### src/rtl/stream_cipher_pkg.sv
// Shared mode encodings and default keystream constants
// for the LFSR stream cipher.
package stream_cipher_pkg;

  typedef enum logic [1:0] {
    MODE_BYPASS = 2'b00,
    MODE_ENC    = 2'b01,
    MODE_DEC    = 2'b10,
    MODE_RSVD   = 2'b11
  } mode_e;

  localparam logic [15:0] DEF_TAPS = 16'hB400;
  localparam logic [15:0] DEF_SEED = 16'hACE1;

  function automatic logic is_cipher(
    input logic [1:0] m
  );
    return (m == MODE_ENC) || (m == MODE_DEC);
  endfunction

endpackage

### src/rtl/lfsr_keystream.sv
// Unrolled Galois LFSR: one DATA_W-bit keystream word
// and the post-word state, purely combinational.
module lfsr_keystream #(
  parameter int unsigned          DATA_W = 8,
  parameter int unsigned          LFSR_W = 16,
  parameter logic [LFSR_W-1:0]    TAPS   = 16'hB400
) (
  input  logic [LFSR_W-1:0] state_i,
  output logic [DATA_W-1:0] ks_o,
  output logic [LFSR_W-1:0] next_o
);

  always_comb begin
    logic [LFSR_W-1:0] s;
    s    = state_i;
    ks_o = '0;
    for (int i = 0; i < DATA_W; i++) begin
      ks_o[i] = s[0];
      s = (s >> 1) ^ (s[0] ? TAPS : '0);
    end
    next_o = s;
  end

endmodule

### src/rtl/lfsr_stream_cipher.sv
// XOR stream cipher with one-deep output register and
// valid/ready handshake on both sides.
module lfsr_stream_cipher
  import stream_cipher_pkg::*;
#(
  parameter int unsigned       DATA_W = 8,
  parameter int unsigned       LFSR_W = 16,
  parameter logic [LFSR_W-1:0] TAPS   = LFSR_W'(DEF_TAPS),
  parameter logic [LFSR_W-1:0] SEED   = LFSR_W'(DEF_SEED)
) (
  input  logic              clk,
  input  logic              reset,
  input  logic              seed_load,
  input  logic [LFSR_W-1:0] seed_in,
  input  logic [1:0]        mode,
  input  logic              in_valid,
  output logic              in_ready,
  input  logic [DATA_W-1:0] in_data,
  output logic              out_valid,
  input  logic              out_ready,
  output logic [DATA_W-1:0] out_data,
  output logic [1:0]        out_mode,
  output logic [31:0]       word_cnt
);

  logic [LFSR_W-1:0] lfsr_q, lfsr_d;
  logic [LFSR_W-1:0] lfsr_nxt;
  logic [DATA_W-1:0] ks;
  logic [DATA_W-1:0] data_q, data_d;
  logic [1:0]        mode_q, mode_d;
  logic              valid_q, valid_d;
  logic [31:0]       cnt_q, cnt_d;
  logic              accept;
  logic              cipher;

  lfsr_keystream #(
    .DATA_W (DATA_W),
    .LFSR_W (LFSR_W),
    .TAPS   (TAPS)
  ) u_ks (
    .state_i (lfsr_q),
    .ks_o    (ks),
    .next_o  (lfsr_nxt)
  );

  assign in_ready = !valid_q || out_ready;
  assign accept   = in_valid && in_ready;
  assign cipher   = is_cipher(mode);

  always_comb begin
    lfsr_d  = lfsr_q;
    data_d  = data_q;
    mode_d  = mode_q;
    valid_d = valid_q;
    cnt_d   = cnt_q;
    if (accept) begin
      valid_d = 1'b1;
      mode_d  = mode;
      data_d  = cipher ? (in_data ^ ks) : in_data;
      if (cipher) begin
        lfsr_d = lfsr_nxt;
        cnt_d  = cnt_q + 32'd1;
      end
    end else if (out_ready) begin
      valid_d = 1'b0;
    end
    // Seed load beats the advance; an all-zero seed would lock up.
    if (seed_load) begin
      lfsr_d = (seed_in == '0) ? SEED : seed_in;
      cnt_d  = '0;
    end
  end

  always_ff @(posedge clk) begin
    if (reset) begin
      lfsr_q  <= SEED;
      data_q  <= '0;
      mode_q  <= MODE_BYPASS;
      valid_q <= 1'b0;
      cnt_q   <= '0;
    end else begin
      lfsr_q  <= lfsr_d;
      data_q  <= data_d;
      mode_q  <= mode_d;
      valid_q <= valid_d;
      cnt_q   <= cnt_d;
    end
  end

  assign out_valid = valid_q;
  assign out_data  = data_q;
  assign out_mode  = mode_q;
  assign word_cnt  = cnt_q;

endmodule
### config.mk
export PLATFORM = ihp-sg13g2
export DESIGN_NAME = lfsr_stream_cipher
export DESIGN_NICKNAME = d
export VERILOG_FILES = /design/src/rtl/stream_cipher_pkg.sv /design/src/rtl/lfsr_keystream.sv /design/src/rtl/lfsr_stream_cipher.sv
export SDC_FILE = /design/constraint.sdc
export NUM_CORES = 1
export LEC_CHECK = 0
export BUFFER_PORTS_ARGS = -buffer_cell sg13g2_buf_2
export CAP_MARGIN = 10
export CORE_ASPECT_RATIO = 0.75
export CORE_MARGIN = 24
export CORE_UTILIZATION = 52
export CTS_CLUSTER_SIZE = 8
export DETAILED_ROUTE_END_ITERATION = 8
export GPL_TIMING_DRIVEN = 0
export PLACE_DENSITY_LB_ADDON = 0.05
export SETUP_SLACK_MARGIN = 0.4
export SYNTH_ARGS = -nofsm -noshare
export SYNTH_HDL_FRONTEND = slang
export SYNTH_SLANG_ARGS = --single-unit
export TNS_END_PERCENT = 20
### constraint.sdc
create_clock -name clk -period 1.3 [get_ports clk]
set_input_delay 0.195 -clock clk [delete_from_list [all_inputs] [get_ports clk]]
set_output_delay 0.195 -clock clk [all_outputs]
set_load 0.05 [all_outputs]
==> results of run 1 <==
==> sequential cells by signal, indices dropped and copies added (netlist names) <==
register / flops
out_valid: 1
out_data: 8
lfsr_q: 16
word_cnt: 32
out_mode: 2
==> cell families (layout without fill, tap and decap cells) <==
kind of cell	count (synthesis)	after routing	synth area share, %
other	1	59	0.1221
muxes	5	5	1.526
xor gates and xnor gates	49	49	11.96
AOI/OAI and AO/OA	58	58	8.941
and+or+nand+nor	156	156	25.08
DFF	59	59	48.61
buffers and inverters	25	179	3.753
==> Yosys cell counts <==
cell	count
sg13g2_a221oi_1	1
sg13g2_inv_1	4
sg13g2_xor2_1	13
sg13g2_and3_1	1
sg13g2_and4_1	6
sg13g2_and2_1	2
sg13g2_nor4_1	6
sg13g2_o21ai_1	23
sg13g2_xnor2_1	36
sg13g2_tiehi	1
sg13g2_a21oi_1	34
sg13g2_buf_4	3
sg13g2_nor3_1	10
sg13g2_or2_1	1
sg13g2_nand2b_1	6
sg13g2_nand2_1	24
sg13g2_dfrbpq_1	59
sg13g2_buf_2	6
sg13g2_buf_1	11
sg13g2_mux2_1	5
sg13g2_nand3b_1	2
sg13g2_nor4_2	8
sg13g2_nand3_1	13
sg13g2_or3_1	9
sg13g2_nor2_1	53
sg13g2_buf_8	1
sg13g2_nand4_1	15
==> final timing paths <==
check,start,to,slack [ns]
max,word_cnt[7]$_SDFFE_PP0P_,word_cnt[31]$_SDFFE_PP0P_,-0.05
min,seed_in[9],lfsr_q[9]$_SDFFE_PP0P_,0.05
max reg2reg,word_cnt[7]$_SDFFE_PP0P_,word_cnt[31]$_SDFFE_PP0P_,-0.05
min reg2reg,out_data[5]$_SDFFE_PP0P_,out_data[5]$_SDFFE_PP0P_,0.32
==> power by group <==
| part | internal (mW) | switching (mW) | total (mW) |
|---|---|---|---|
| Sequential | 2.52 | 0.0476 | 2.57 |
| Combinational | 0.226 | 0.264 | 0.490 |
| Clock | 1.02 | 0.579 | 1.60 |
==> cells in the final DEF, fill, tap and decap left out, types with 2 or more instances in the layout <==
cell             synthesis  routed
sg13g2_buf_8             1      62
sg13g2_tiehi             1      59
sg13g2_buf_2             6      49
sg13g2_nor2_1           53      47
sg13g2_buf_1            11      46
sg13g2_xnor2_1          36      36
sg13g2_dfrbpq_2          0      32
sg13g2_dfrbpq_1         59      27
sg13g2_o21ai_1          23      23
sg13g2_nand2_1          24      20
sg13g2_a21oi_1          34      19
sg13g2_nand4_1          15      15
sg13g2_a21oi_2           0      15
sg13g2_xor2_1           13      13
sg13g2_nand3_1          13      13
sg13g2_buf_4             3      10
sg13g2_nor4_2            8      10
sg13g2_inv_1             4       9
sg13g2_or3_1             9       9
sg13g2_nand2b_1          6       6
sg13g2_nor2_2            0       6
sg13g2_and4_1            6       5
sg13g2_mux2_1            5       5
sg13g2_nor3_1           10       5
sg13g2_nor3_2            0       5
sg13g2_nand2_2           0       4
sg13g2_nor4_1            6       4
sg13g2_buf_16            0       3
sg13g2_nand3b_1          2       2
==> cell type report <==
cell class | instances | share of cell area (%)
multi-input cells | 268 | 33.56
clock buffers | 27 | 5.188
plain buffers | 21 | 2.979
repair buffers | 122 | 20.00
inverters | 4 | 0.2432
flip-flops and latches | 59 | 32.93
clock inverters | 5 | 0.3040
tie cells | 59 | 4.783
==> timing repair <==
item	CTS	global route
gates resized for setup	95	77
setup buffers	16	17
endpoints found under the setup margin	84	96
pin swaps	31	43
==> tightest hold or removal path, stage by stage <==
cell and delay (ns):
sg13g2_buf_2 0.07, sg13g2_nand3b_1 0.04, sg13g2_o21ai_1 0.04
==> per-stage QoR <==
step           power [mW]  hold slack [ns]   TNS, ns  worst slack (ns)  instance area (um2)
2_1_floorplan       2.829           0.2980         0            0.1118                 6427
3_3_place_gp        2.936           0.2867   -0.9030          -0.07521                 7080
3_5_place_dp        2.957           0.3031    -8.474           -0.4151                 7203
4_1_cts             4.583          0.03765  -0.06461          -0.02261                 8399
5_1_grt             4.808          0.04057    -1.541           -0.1453                 8952
6_report            4.660          0.05207   -0.4077          -0.05155                 8952
==> layer usage <==
| metal | part of all wire, % | vias up |
|---|---|---|
| Metal5 | 0.032 | - |
| Metal3 | 43 | 113 |
| Metal4 | 4.3 | 2 |
| Metal2 | 53 | 1544 |
| Metal1 | - | 1627 |
==> flow_summary.yaml, run 1 <==
timing:
  report.final.setup_viol: 10
  fanout_violations: 1
  final_min_period_over_clock_period_pct: 104.0
  finalHoldViolations: 0
  layout_setup_ws_ns: -0.05155
  worst_max_slew_pin_slew_ns: 0.2783
  report.final.slew_viol_count: 0
  slew_margin_rel_pct: 88.90
  achievable-frequency_mhz: 739.9
  finalCriticalPeriod_ns: 1.352
  unrepaired_setup_endpoints_after_global_routing: "yes"
  fin_worst_skew_ns: 0.008234
power_and_ir_drop:
  p_per_area_nw_per_um2: 520.5
  leakagePower_nw: 204.7
  worst_ir_drop_vdd_mv: 5.579
worst_setup_path:
  worst_path_dominant_cell_family: "simple AND/OR/NAND/NOR gates"
  timing.reg2reg.worst_path_depth: 8
  required_time_worst_endpoint_ns: 1.50
  max_stage_delay_ns: 0.21
  path_length_in_cells_of_the_critical_path: 8
  critPathMaxFanout: 8
  cpMaxStageDelayCell: "sg13g2_dfrbpq_2"
  worst-endpoint-arrival_ns: 1.56
  list_of_cells_traversed_by_the_critical_path: "nand4_1 > buf_4 > nor4_2 > nand3_1 > buf_4 > buf_8 > or3_1 > a21oi_2"
  cp_startpoint_kind: "flip-flop"
  cp_num_buf_inv: 3
  worst_path_most_repeated_cell: "sg13g2_buf_4"
  capturing_element_type_of_the_critical_path: "flip-flop"
  critPathKind: "reg -> reg"
global_route:
  gr-max-usage-layer: "Metal2"
  grt-ovfl-total: 0
  grtUsagemetal2_pct: 19.57
  grt.metal3_usage_pct: 13.00
  metal4_usage_pct: 0.01858
  antenna_found_initial: 0
  grt_start_max_net_pins: 17
  global_route_wire_length_before_repair_um: 21510
  first_global_vias: 3147
  grt.total_usage_pct: 7.976
synthesis:
  yosys.area.top_type: "sg13g2_dfrbpq_1"
  yosysUniqueCellTypes: 27
  avgSynthCellArea_um2: 16.84
  synth_top_area_share_pct: 48.61
  ys_seq_area_share_pct: 48.61
  synthesis.area_um2: 5946
  synth-seq-cells: 59
  ys_top_cells_by_area: "sg13g2_dfrbpq_1 49%, sg13g2_xnor2_1 8.8%, sg13g2_nor2_1 6.5%"
  yosys_warnings: 1
  synth_cells: 353
layout:
  finish.cell_count_without_fillers: 565
  syn2layout_area_growth_pct: 50.56
  n_antenna_cell: 0
  postLayoutCoreUtil_pct: 83.47
  final_nets: 583
  multi_input_logic_area_um2: 3005
  drive_above_1_share_pct: 35.04
  sequential_standard_cell_area_um2: 2948
  nFillCells: 357
route:
  drtPass1Iterations: 4
  viasPerCell: 5.816
  detail_route_metal3_wl_um: 6724
  route.detailed.wl_per_inst_um: 27.90
  drt_first_iter_violations: 277
  metal2Wirelength_um: 8351
  drtAntennaViolNets: 0
  via_count_of_the_routed_design: 3286
  post-route-drc-count: 0
  route.metal4.wl_um: 679
  routed_wl_um: 15760
min_path:
  worstHoldPathCells: 3
  worst_hold_path_type: "in -> reg"
die:
  horizontal_extent_of_the_die_um: 171.5
  initial_utilization_pct: 55.44
  tapcell.inserted: 0
  floorplan.core_area_um2: 10720
  floorplan.die_area_um2: 24110
  top_level_ports: 75
  fp-row-count: 23
  die_boundary_height_um: 140.6
clocking:
  clockRootBuffer: "sg13g2_buf_4"
  max-clock-path-buffers: 2
  cts_tree: "built"
  cts_made_buffers: 17
  worst_skew_late_latency_ns: 0.33
  clock-sinks: 59
  ctsHoldBuffers: 0
  cts_max_level: 4
  post_cts_clock_slew_at_the_launch_and_capture_registers_of_the_worst_setup_and_hold_paths_ns: 0.03
status:
  outcome: "finished, violations left"
  violations_in_the_final_reports: "fanout limit, setup timing"
job:
  drv.max_cap_violation_count: 0
placement:
  numPortBuffers: 72
  final_gp_congestion: 0.5132
  numPlacedInstances: 500
  detailedPlacementHpwl_um: 10220
No activity file was read; power rests on OpenSTA's default activity.
==> run 2, diff against run 1 <==
--- a/config.mk
+++ b/config.mk
@@ -10,6 +10,7 @@
 export CORE_ASPECT_RATIO = 0.75
 export CORE_MARGIN = 24
 export CORE_UTILIZATION = 52
+export CTS_BUF_LIST = sg13g2_buf_4 sg13g2_buf_8
 export CTS_CLUSTER_SIZE = 8
 export DETAILED_ROUTE_END_ITERATION = 8
 export GPL_TIMING_DRIVEN = 0
==> run 2 against run 1 <==
Effect of this change: the flow still finishes with violations (fanout limit, setup timing); register-to-register slack lost 0.04 ns; critical path depth is the same; via count grew 0.70%; setup slack worse by 0.043 ns; fmax fell by 3.1%; cell count rose by 0.53%; first-iteration DRC count increased by 8.7%; utilization increased by 0.30 points; sequential share of layout area fell by 0.12 points; largest cell class unchanged.
==> flow_summary.yaml, run 2 (synthesis results as in run 1) <==
global_route:
  grt-ovfl-total: 0
  gr-max-usage-layer: "Metal2"
  grt_start_max_net_pins: 17
  grtUsagemetal2_pct: 19.58
  metal4_usage_pct: 0
  first_global_vias: 3162
  antenna_found_initial: 0
  global_route_wire_length_before_repair_um: 21460
  grt.metal3_usage_pct: 12.99
  grt.total_usage_pct: 7.972
timing:
  fin_worst_skew_ns: 0.007625
  finalCriticalPeriod_ns: 1.395
  finalHoldViolations: 0
  report.final.setup_viol: 12
  report.final.slew_viol_count: 0
  layout_setup_ws_ns: -0.09474
  slew_margin_rel_pct: 89.09
  final_min_period_over_clock_period_pct: 107.3
  achievable-frequency_mhz: 717.0
  fanout_violations: 1
  worst_max_slew_pin_slew_ns: 0.2736
  unrepaired_setup_endpoints_after_global_routing: "yes"
clocking:
  post_cts_clock_slew_at_the_launch_and_capture_registers_of_the_worst_setup_and_hold_paths_ns: 0.03
  cts_max_level: 4
  max-clock-path-buffers: 2
  worst_skew_late_latency_ns: 0.33
  clock-sinks: 59
  clockRootBuffer: "sg13g2_buf_4"
  cts_made_buffers: 17
  ctsHoldBuffers: 0
  cts_tree: "built"
worst_setup_path:
  capturing_element_type_of_the_critical_path: "flip-flop"
  worst_path_dominant_cell_family: "simple AND/OR/NAND/NOR gates"
  list_of_cells_traversed_by_the_critical_path: "nand4_1 > buf_4 > nor4_2 > nand3_1 > buf_4 > buf_8 > or3_1 > a21oi_2"
  timing.reg2reg.worst_path_depth: 8
  cp_startpoint_kind: "flip-flop"
  path_length_in_cells_of_the_critical_path: 8
  worst_path_most_repeated_cell: "sg13g2_buf_4"
  max_stage_delay_ns: 0.22
  cp_num_buf_inv: 3
  required_time_worst_endpoint_ns: 1.50
  worst-endpoint-arrival_ns: 1.60
  critPathKind: "reg -> reg"
  cpMaxStageDelayCell: "sg13g2_dfrbpq_2"
  critPathMaxFanout: 8
route:
  drtAntennaViolNets: 0
  drt_first_iter_violations: 301
  via_count_of_the_routed_design: 3309
  drtPass1Iterations: 4
  routed_wl_um: 16340
  viasPerCell: 5.826
  post-route-drc-count: 0
  route.detailed.wl_per_inst_um: 28.77
placement:
  final_gp_congestion: 0.5132
  numPlacedInstances: 500
  dpl_worst_slack_ns: -0.4151
  placed_area_um2: 7203
  numPortBuffers: 72
  detailedPlacementHpwl_um: 10220
layout:
  n_antenna_cell: 0
  syn2layout_area_growth_pct: 51.11
  drive_above_1_share_pct: 34.51
  max_reg_flops: 32
  final_design_area_no_fill_um2: 8985
  layout.cells.most_common: "sg13g2_buf_8"
  finish.cell_count_without_fillers: 568
  mostFrequentLayoutCells: "62 x sg13g2_buf_8, 59 x sg13g2_tiehi, 47 x sg13g2_buf_2"
  postLayoutCoreUtil_pct: 83.78
  final_nets: 586
job:
  drv.max_cap_violation_count: 0
power_and_ir_drop:
  share_comb_of_total_power_pct: 10.8
  power.switching_uw: 897.9
  p_sw_share_pct: 19.49
  p_int_mw: 3.710
  p_per_area_nw_per_um2: 512.8
  report.power.total_mw: 4.608
  power.sequential.fraction_pct: 55.7
  leakagePower_nw: 204.7
  share_clk_of_total_power_pct: 33.5
  worst_ir_drop_vdd_mv: 9.122
die:
  floorplan.core_area_um2: 10720
  tapcell.inserted: 0
  initial_utilization_pct: 55.44
  fp-row-count: 23
  horizontal_extent_of_the_die_um: 171.5
  top_level_ports: 75
  floorplan.die_area_um2: 24110
  die_boundary_height_um: 140.6
min_path:
  worst_hold_path_type: "in -> reg"
  worstHoldPathCells: 3
status:
  violations_in_the_final_reports: "fanout limit, setup timing"
  outcome: "finished, violations left"
==> run 2: worst reg2reg max path, stage delays in order (launching register included) <==
cell and delay [ns]:
sg13g2_dfrbpq_2 0.22, sg13g2_nand4_1 0.16, sg13g2_buf_4 0.12, sg13g2_nor4_2 0.16
sg13g2_nand3_1 0.19, sg13g2_buf_4 0.14, sg13g2_buf_8 0.08, sg13g2_or3_1 0.13
sg13g2_a21oi_2 0.07
==> run 2: final cells by class <==
cell class | count | area [um2]
sequential | 59 | 2948
tie | 59 | 428.2
timing repair buffer | 125 | 1825
multi-input combinational | 268 | 2999
clock inverter | 15 | 81.65
clock buffer | 17 | 391.9
fill | 347 | 1740
buffer | 21 | 288.5
inverter | 4 | 21.77
==> run 2: path summary, 6_finish.rpt <==
path / slack, ns / start / endpoint
min: 0.05 / seed_in[9] / lfsr_q[9]$_SDFFE_PP0P_
max: -0.09 / word_cnt[7]$_SDFFE_PP0P_ / word_cnt[31]$_SDFFE_PP0P_
max reg2reg: -0.09 / word_cnt[7]$_SDFFE_PP0P_ / word_cnt[31]$_SDFFE_PP0P_
min reg2reg: 0.32 / out_data[2]$_SDFFE_PP0P_ / out_data[2]$_SDFFE_PP0P_
==> run 2: timing repair <==
| action | CTS | global route |
|---|---|---|
| setup endpoints to repair | 84 | 99 |
| setup buffers | 16 | 20 |
| cloned | 0 | 0 |
| gates resized for setup | 96 | 77 |
| pin swaps | 31 | 48 |
==> run 2: power by group through the flow <==
stage          Sequential, mW  Combinational, mW  Clock, mW
2_1_floorplan            2.61              0.220          0
3_3_place_gp             2.57              0.363          0
3_5_place_dp             2.58              0.382          0
4_1_cts                  2.55              0.426       1.55
5_1_grt                  2.57              0.538       1.66
6_report                 2.57              0.499       1.54
==> run 2: through the flow <==
stage               hold slack [ns]  setup TNS (ns)
finish                      0.05080         -0.9031
floorplan                    0.2980               0
global route                0.03335          -1.990
detailed placement           0.3031          -8.474
CTS                         0.03765        -0.06234
global placement             0.2867         -0.9030
==> run 2: per-layer routing <==
| metal | share of wire [%] | wire length [um] | up-vias |
|---|---|---|---|
| Metal1 | - | - | 1633 |
| Metal2 | 52 | 8545 | 1541 |
| Metal3 | 42 | 6902 | 135 |
| Metal4 | 5.5 | 894 | 0 |
| Metal5 | 0 | 0 | - |
==> run 3, diff against run 2 <==
--- a/config.mk
+++ b/config.mk
@@ -15,6 +15,7 @@
 export DETAILED_ROUTE_END_ITERATION = 8
 export GPL_TIMING_DRIVEN = 0
 export PLACE_DENSITY_LB_ADDON = 0.05
+export REMOVE_ABC_BUFFERS = 1
 export SETUP_SLACK_MARGIN = 0.4
 export SYNTH_ARGS = -nofsm -noshare
 export SYNTH_HDL_FRONTEND = slang
==> run 3 against run 2 <==
Effect of this change: the flow still finishes with violations (fanout limit, setup timing); hold slack better by 0.0012 ns; non-clock buffer count up 19; die area unchanged; clock-buffer cell count unchanged; first-iteration DRC count down 18%; combinational power about the same; setup slack better by 0.018 ns; total power down 1.5%; highest routed layer is now Metal5.
==> flow_summary.yaml, run 3 (synthesis results as in run 1) <==
worst_setup_path:
  max_stage_delay_ns: 0.21
  critPathLaunch: "word_cnt[13]$_SDFFE_PP0P_"
  critPathKind: "reg -> reg"
  capturing_element_type_of_the_critical_path: "flip-flop"
  timing.reg2reg.setup_slack_ns: -0.08
  required_time_worst_endpoint_ns: 1.50
  path_length_in_cells_of_the_critical_path: 11
  worst_path_most_repeated_cell: "sg13g2_buf_1"
  critical_path.reg2reg.startpoint: "word_cnt[13]$_SDFFE_PP0P_"
  worst_path_dominant_cell_family: "buffers and inverters"
  endpoint: "word_cnt[14]$_SDFFE_PP0P_"
  timing.rr.end: "word_cnt[14]$_SDFFE_PP0P_"
  cp_startpoint_kind: "flip-flop"
  cp_num_buf_inv: 7
  list_of_cells_traversed_by_the_critical_path: "nand4_1 > buf_1 > buf_1 > buf_1 > buf_1 > buf_1 > buf_1 > buf_2 > nor4_2 > xnor2_1 > nor2_1"
  critPathMaxFanout: 3
  timing.reg2reg.worst_path_depth: 11
  cpMaxStageDelayCell: "sg13g2_nand4_1"
  worst-endpoint-arrival_ns: 1.57
die:
  initial_utilization_pct: 55.44
  fp-row-count: 23
  die_boundary_height_um: 140.6
  tapcell.inserted: 0
  floorplan.die_area_um2: 24110
  top_level_ports: 75
  floorplan.core_area_um2: 10720
  horizontal_extent_of_the_die_um: 171.5
clocking:
  clockRootBuffer: "sg13g2_buf_4"
  post_cts_clock_slew_at_the_launch_and_capture_registers_of_the_worst_setup_and_hold_paths_ns: 0.03
  ctsHoldBuffers: 0
  cts_made_buffers: 17
  cts_max_level: 4
  max-clock-path-buffers: 2
  cts_tree: "built"
  clock-sinks: 59
  worst_skew_late_latency_ns: 0.33
layout:
  multi_input_logic_area_um2: 3041
  final_design_area_no_fill_um2: 9125
  max_reg_flops: 32
  sequential_standard_cell_area_um2: 2934
  syn2layout_area_growth_pct: 53.46
  final_nets: 605
  n_antenna_cell: 0
  drive_above_1_share_pct: 36.22
  layout.cells.most_common: "sg13g2_buf_8"
  mostFrequentLayoutCells: "63 x sg13g2_buf_8, 59 x sg13g2_tiehi, 58 x sg13g2_buf_2"
  finish.cell_count_without_fillers: 577
  nFillCells: 353
timing:
  fin_tns_setup_ns: -0.1167
  finalHoldViolations: 0
  achievable-frequency_mhz: 726.3
  fanout_violations: 1
  report.final.setup_viol: 3
  layout_setup_ws_ns: -0.07686
  report.final.slew_viol_count: 0
  final_min_period_over_clock_period_pct: 105.9
  unrepaired_setup_endpoints_after_global_routing: "yes"
  fin_worst_skew_ns: 0.004063
  slew_margin_rel_pct: 87.88
  hold_ws_ns: 0.05204
  worst_max_slew_pin_slew_ns: 0.3039
  finalCriticalPeriod_ns: 1.377
status:
  violations_in_the_final_reports: "fanout limit, setup timing"
  outcome: "finished, violations left"
route:
  viasPerCell: 5.795
  drtAntennaViolNets: 0
  drtPass1Iterations: 4
  route.detailed.wl_per_inst_um: 27.81
  via_count_of_the_routed_design: 3344
  routed_wl_um: 16050
  drt_first_iter_violations: 246
  post-route-drc-count: 0
global_route:
  grt.total_usage_pct: 7.635
  gr-max-usage-layer: "Metal2"
  antenna_found_initial: 0
  first_global_vias: 3146
  grt.metal3_usage_pct: 12.64
  grt_start_max_net_pins: 17
  grtUsagemetal2_pct: 18.45
  global_route_wire_length_before_repair_um: 20670
  grt-ovfl-total: 0
  metal4_usage_pct: 0.05574
power_and_ir_drop:
  p_per_area_nw_per_um2: 497.2
  share_comb_of_total_power_pct: 11.1
  power.switching_uw: 856.6
  p_int_mw: 3.680
  power.sequential.fraction_pct: 56.6
  p_sw_share_pct: 18.88
  leakagePower_nw: 196.4
  report.power.total_mw: 4.537
  worst_ir_drop_vdd_mv: 5.293
  share_clk_of_total_power_pct: 32.4
placement:
  detailedPlacementHpwl_um: 9953
  placed_area_um2: 7033
  numPlacedInstances: 491
  final_gp_congestion: 0.5002
  numPortBuffers: 74
min_path:
  worstHoldPathCells: 3
  worst_hold_path_type: "in -> reg"
job:
  drv.max_cap_violation_count: 0
## run 3: timing repair
item,CTS,global route
setup buffers,41,23
pin swaps,30,58
setup endpoints to repair,90,101
resized for setup,43,160
## run 3: cell type report
type                       count  share of cell area (%)
multi-input combinational    268                   33.33
sequential                    59                   32.15
timing repair buffer         165                   25.00
tie                           59                   4.693
clock buffer                  17                   4.295
clock inverter                 5                  0.2983
inverter                       4                  0.2386
## run 3: worst reg2reg max path, stage delays in order, from the launching register on
cell             delay [ns]
sg13g2_dfrbpq_2        0.20
sg13g2_nand4_1         0.21
sg13g2_buf_1           0.13
sg13g2_buf_1           0.07
sg13g2_buf_1           0.06
sg13g2_buf_1           0.06
sg13g2_buf_1           0.06
sg13g2_buf_1           0.06
sg13g2_buf_2           0.07
sg13g2_nor4_2          0.14
sg13g2_xnor2_1         0.10
sg13g2_nor2_1          0.08
## run 3: how the worst min path moves through the flow
stage / start / slack (ns) / end
5_1_grt: mode[1] / 0.02 / out_mode[1]$_SDFFE_PP0P_
2_1_floorplan: reset / 0.25 / lfsr_q[3]$_SDFFE_PP0P_
6_report: mode[1] / 0.05 / out_mode[1]$_SDFFE_PP0P_
3_5_place_dp: out_mode[1]$_SDFFE_PP0P_ / 0.29 / out_mode[1]$_SDFFE_PP0P_
3_3_place_gp: out_mode[0]$_SDFFE_PP0P_ / 0.29 / out_mode[0]$_SDFFE_PP0P_
4_1_cts: mode[1] / 0.04 / out_mode[1]$_SDFFE_PP0P_
## run 3: power groups by stage
stage | clock network, mW | registers [mW] | logic (mW)
floorplan | 0 | 2.61 | 0.196
global placement | 0 | 2.57 | 0.349
detailed placement | 0 | 2.57 | 0.369
CTS | 1.49 | 2.55 | 0.397
global route | 1.58 | 2.57 | 0.542
finish | 1.47 | 2.57 | 0.502
## run 3: per-layer routing
layer / wire length, um / vias to the layer above
Metal5: 17 / -
Metal4: 754 / 2
Metal3: 6573 / 111
Metal2: 8701 / 1564
Metal1: - / 1667
## run 3: per-stage QoR
stage | util, % | worst slack (ns)
finish | 85.08 | -0.07686
floorplan | - | -0.5575
global route | 85.08 | -0.1545
CTS | 74.32 | 0.04881
global placement | 63.75 | -0.9506
detailed placement | 65.57 | -0.6930
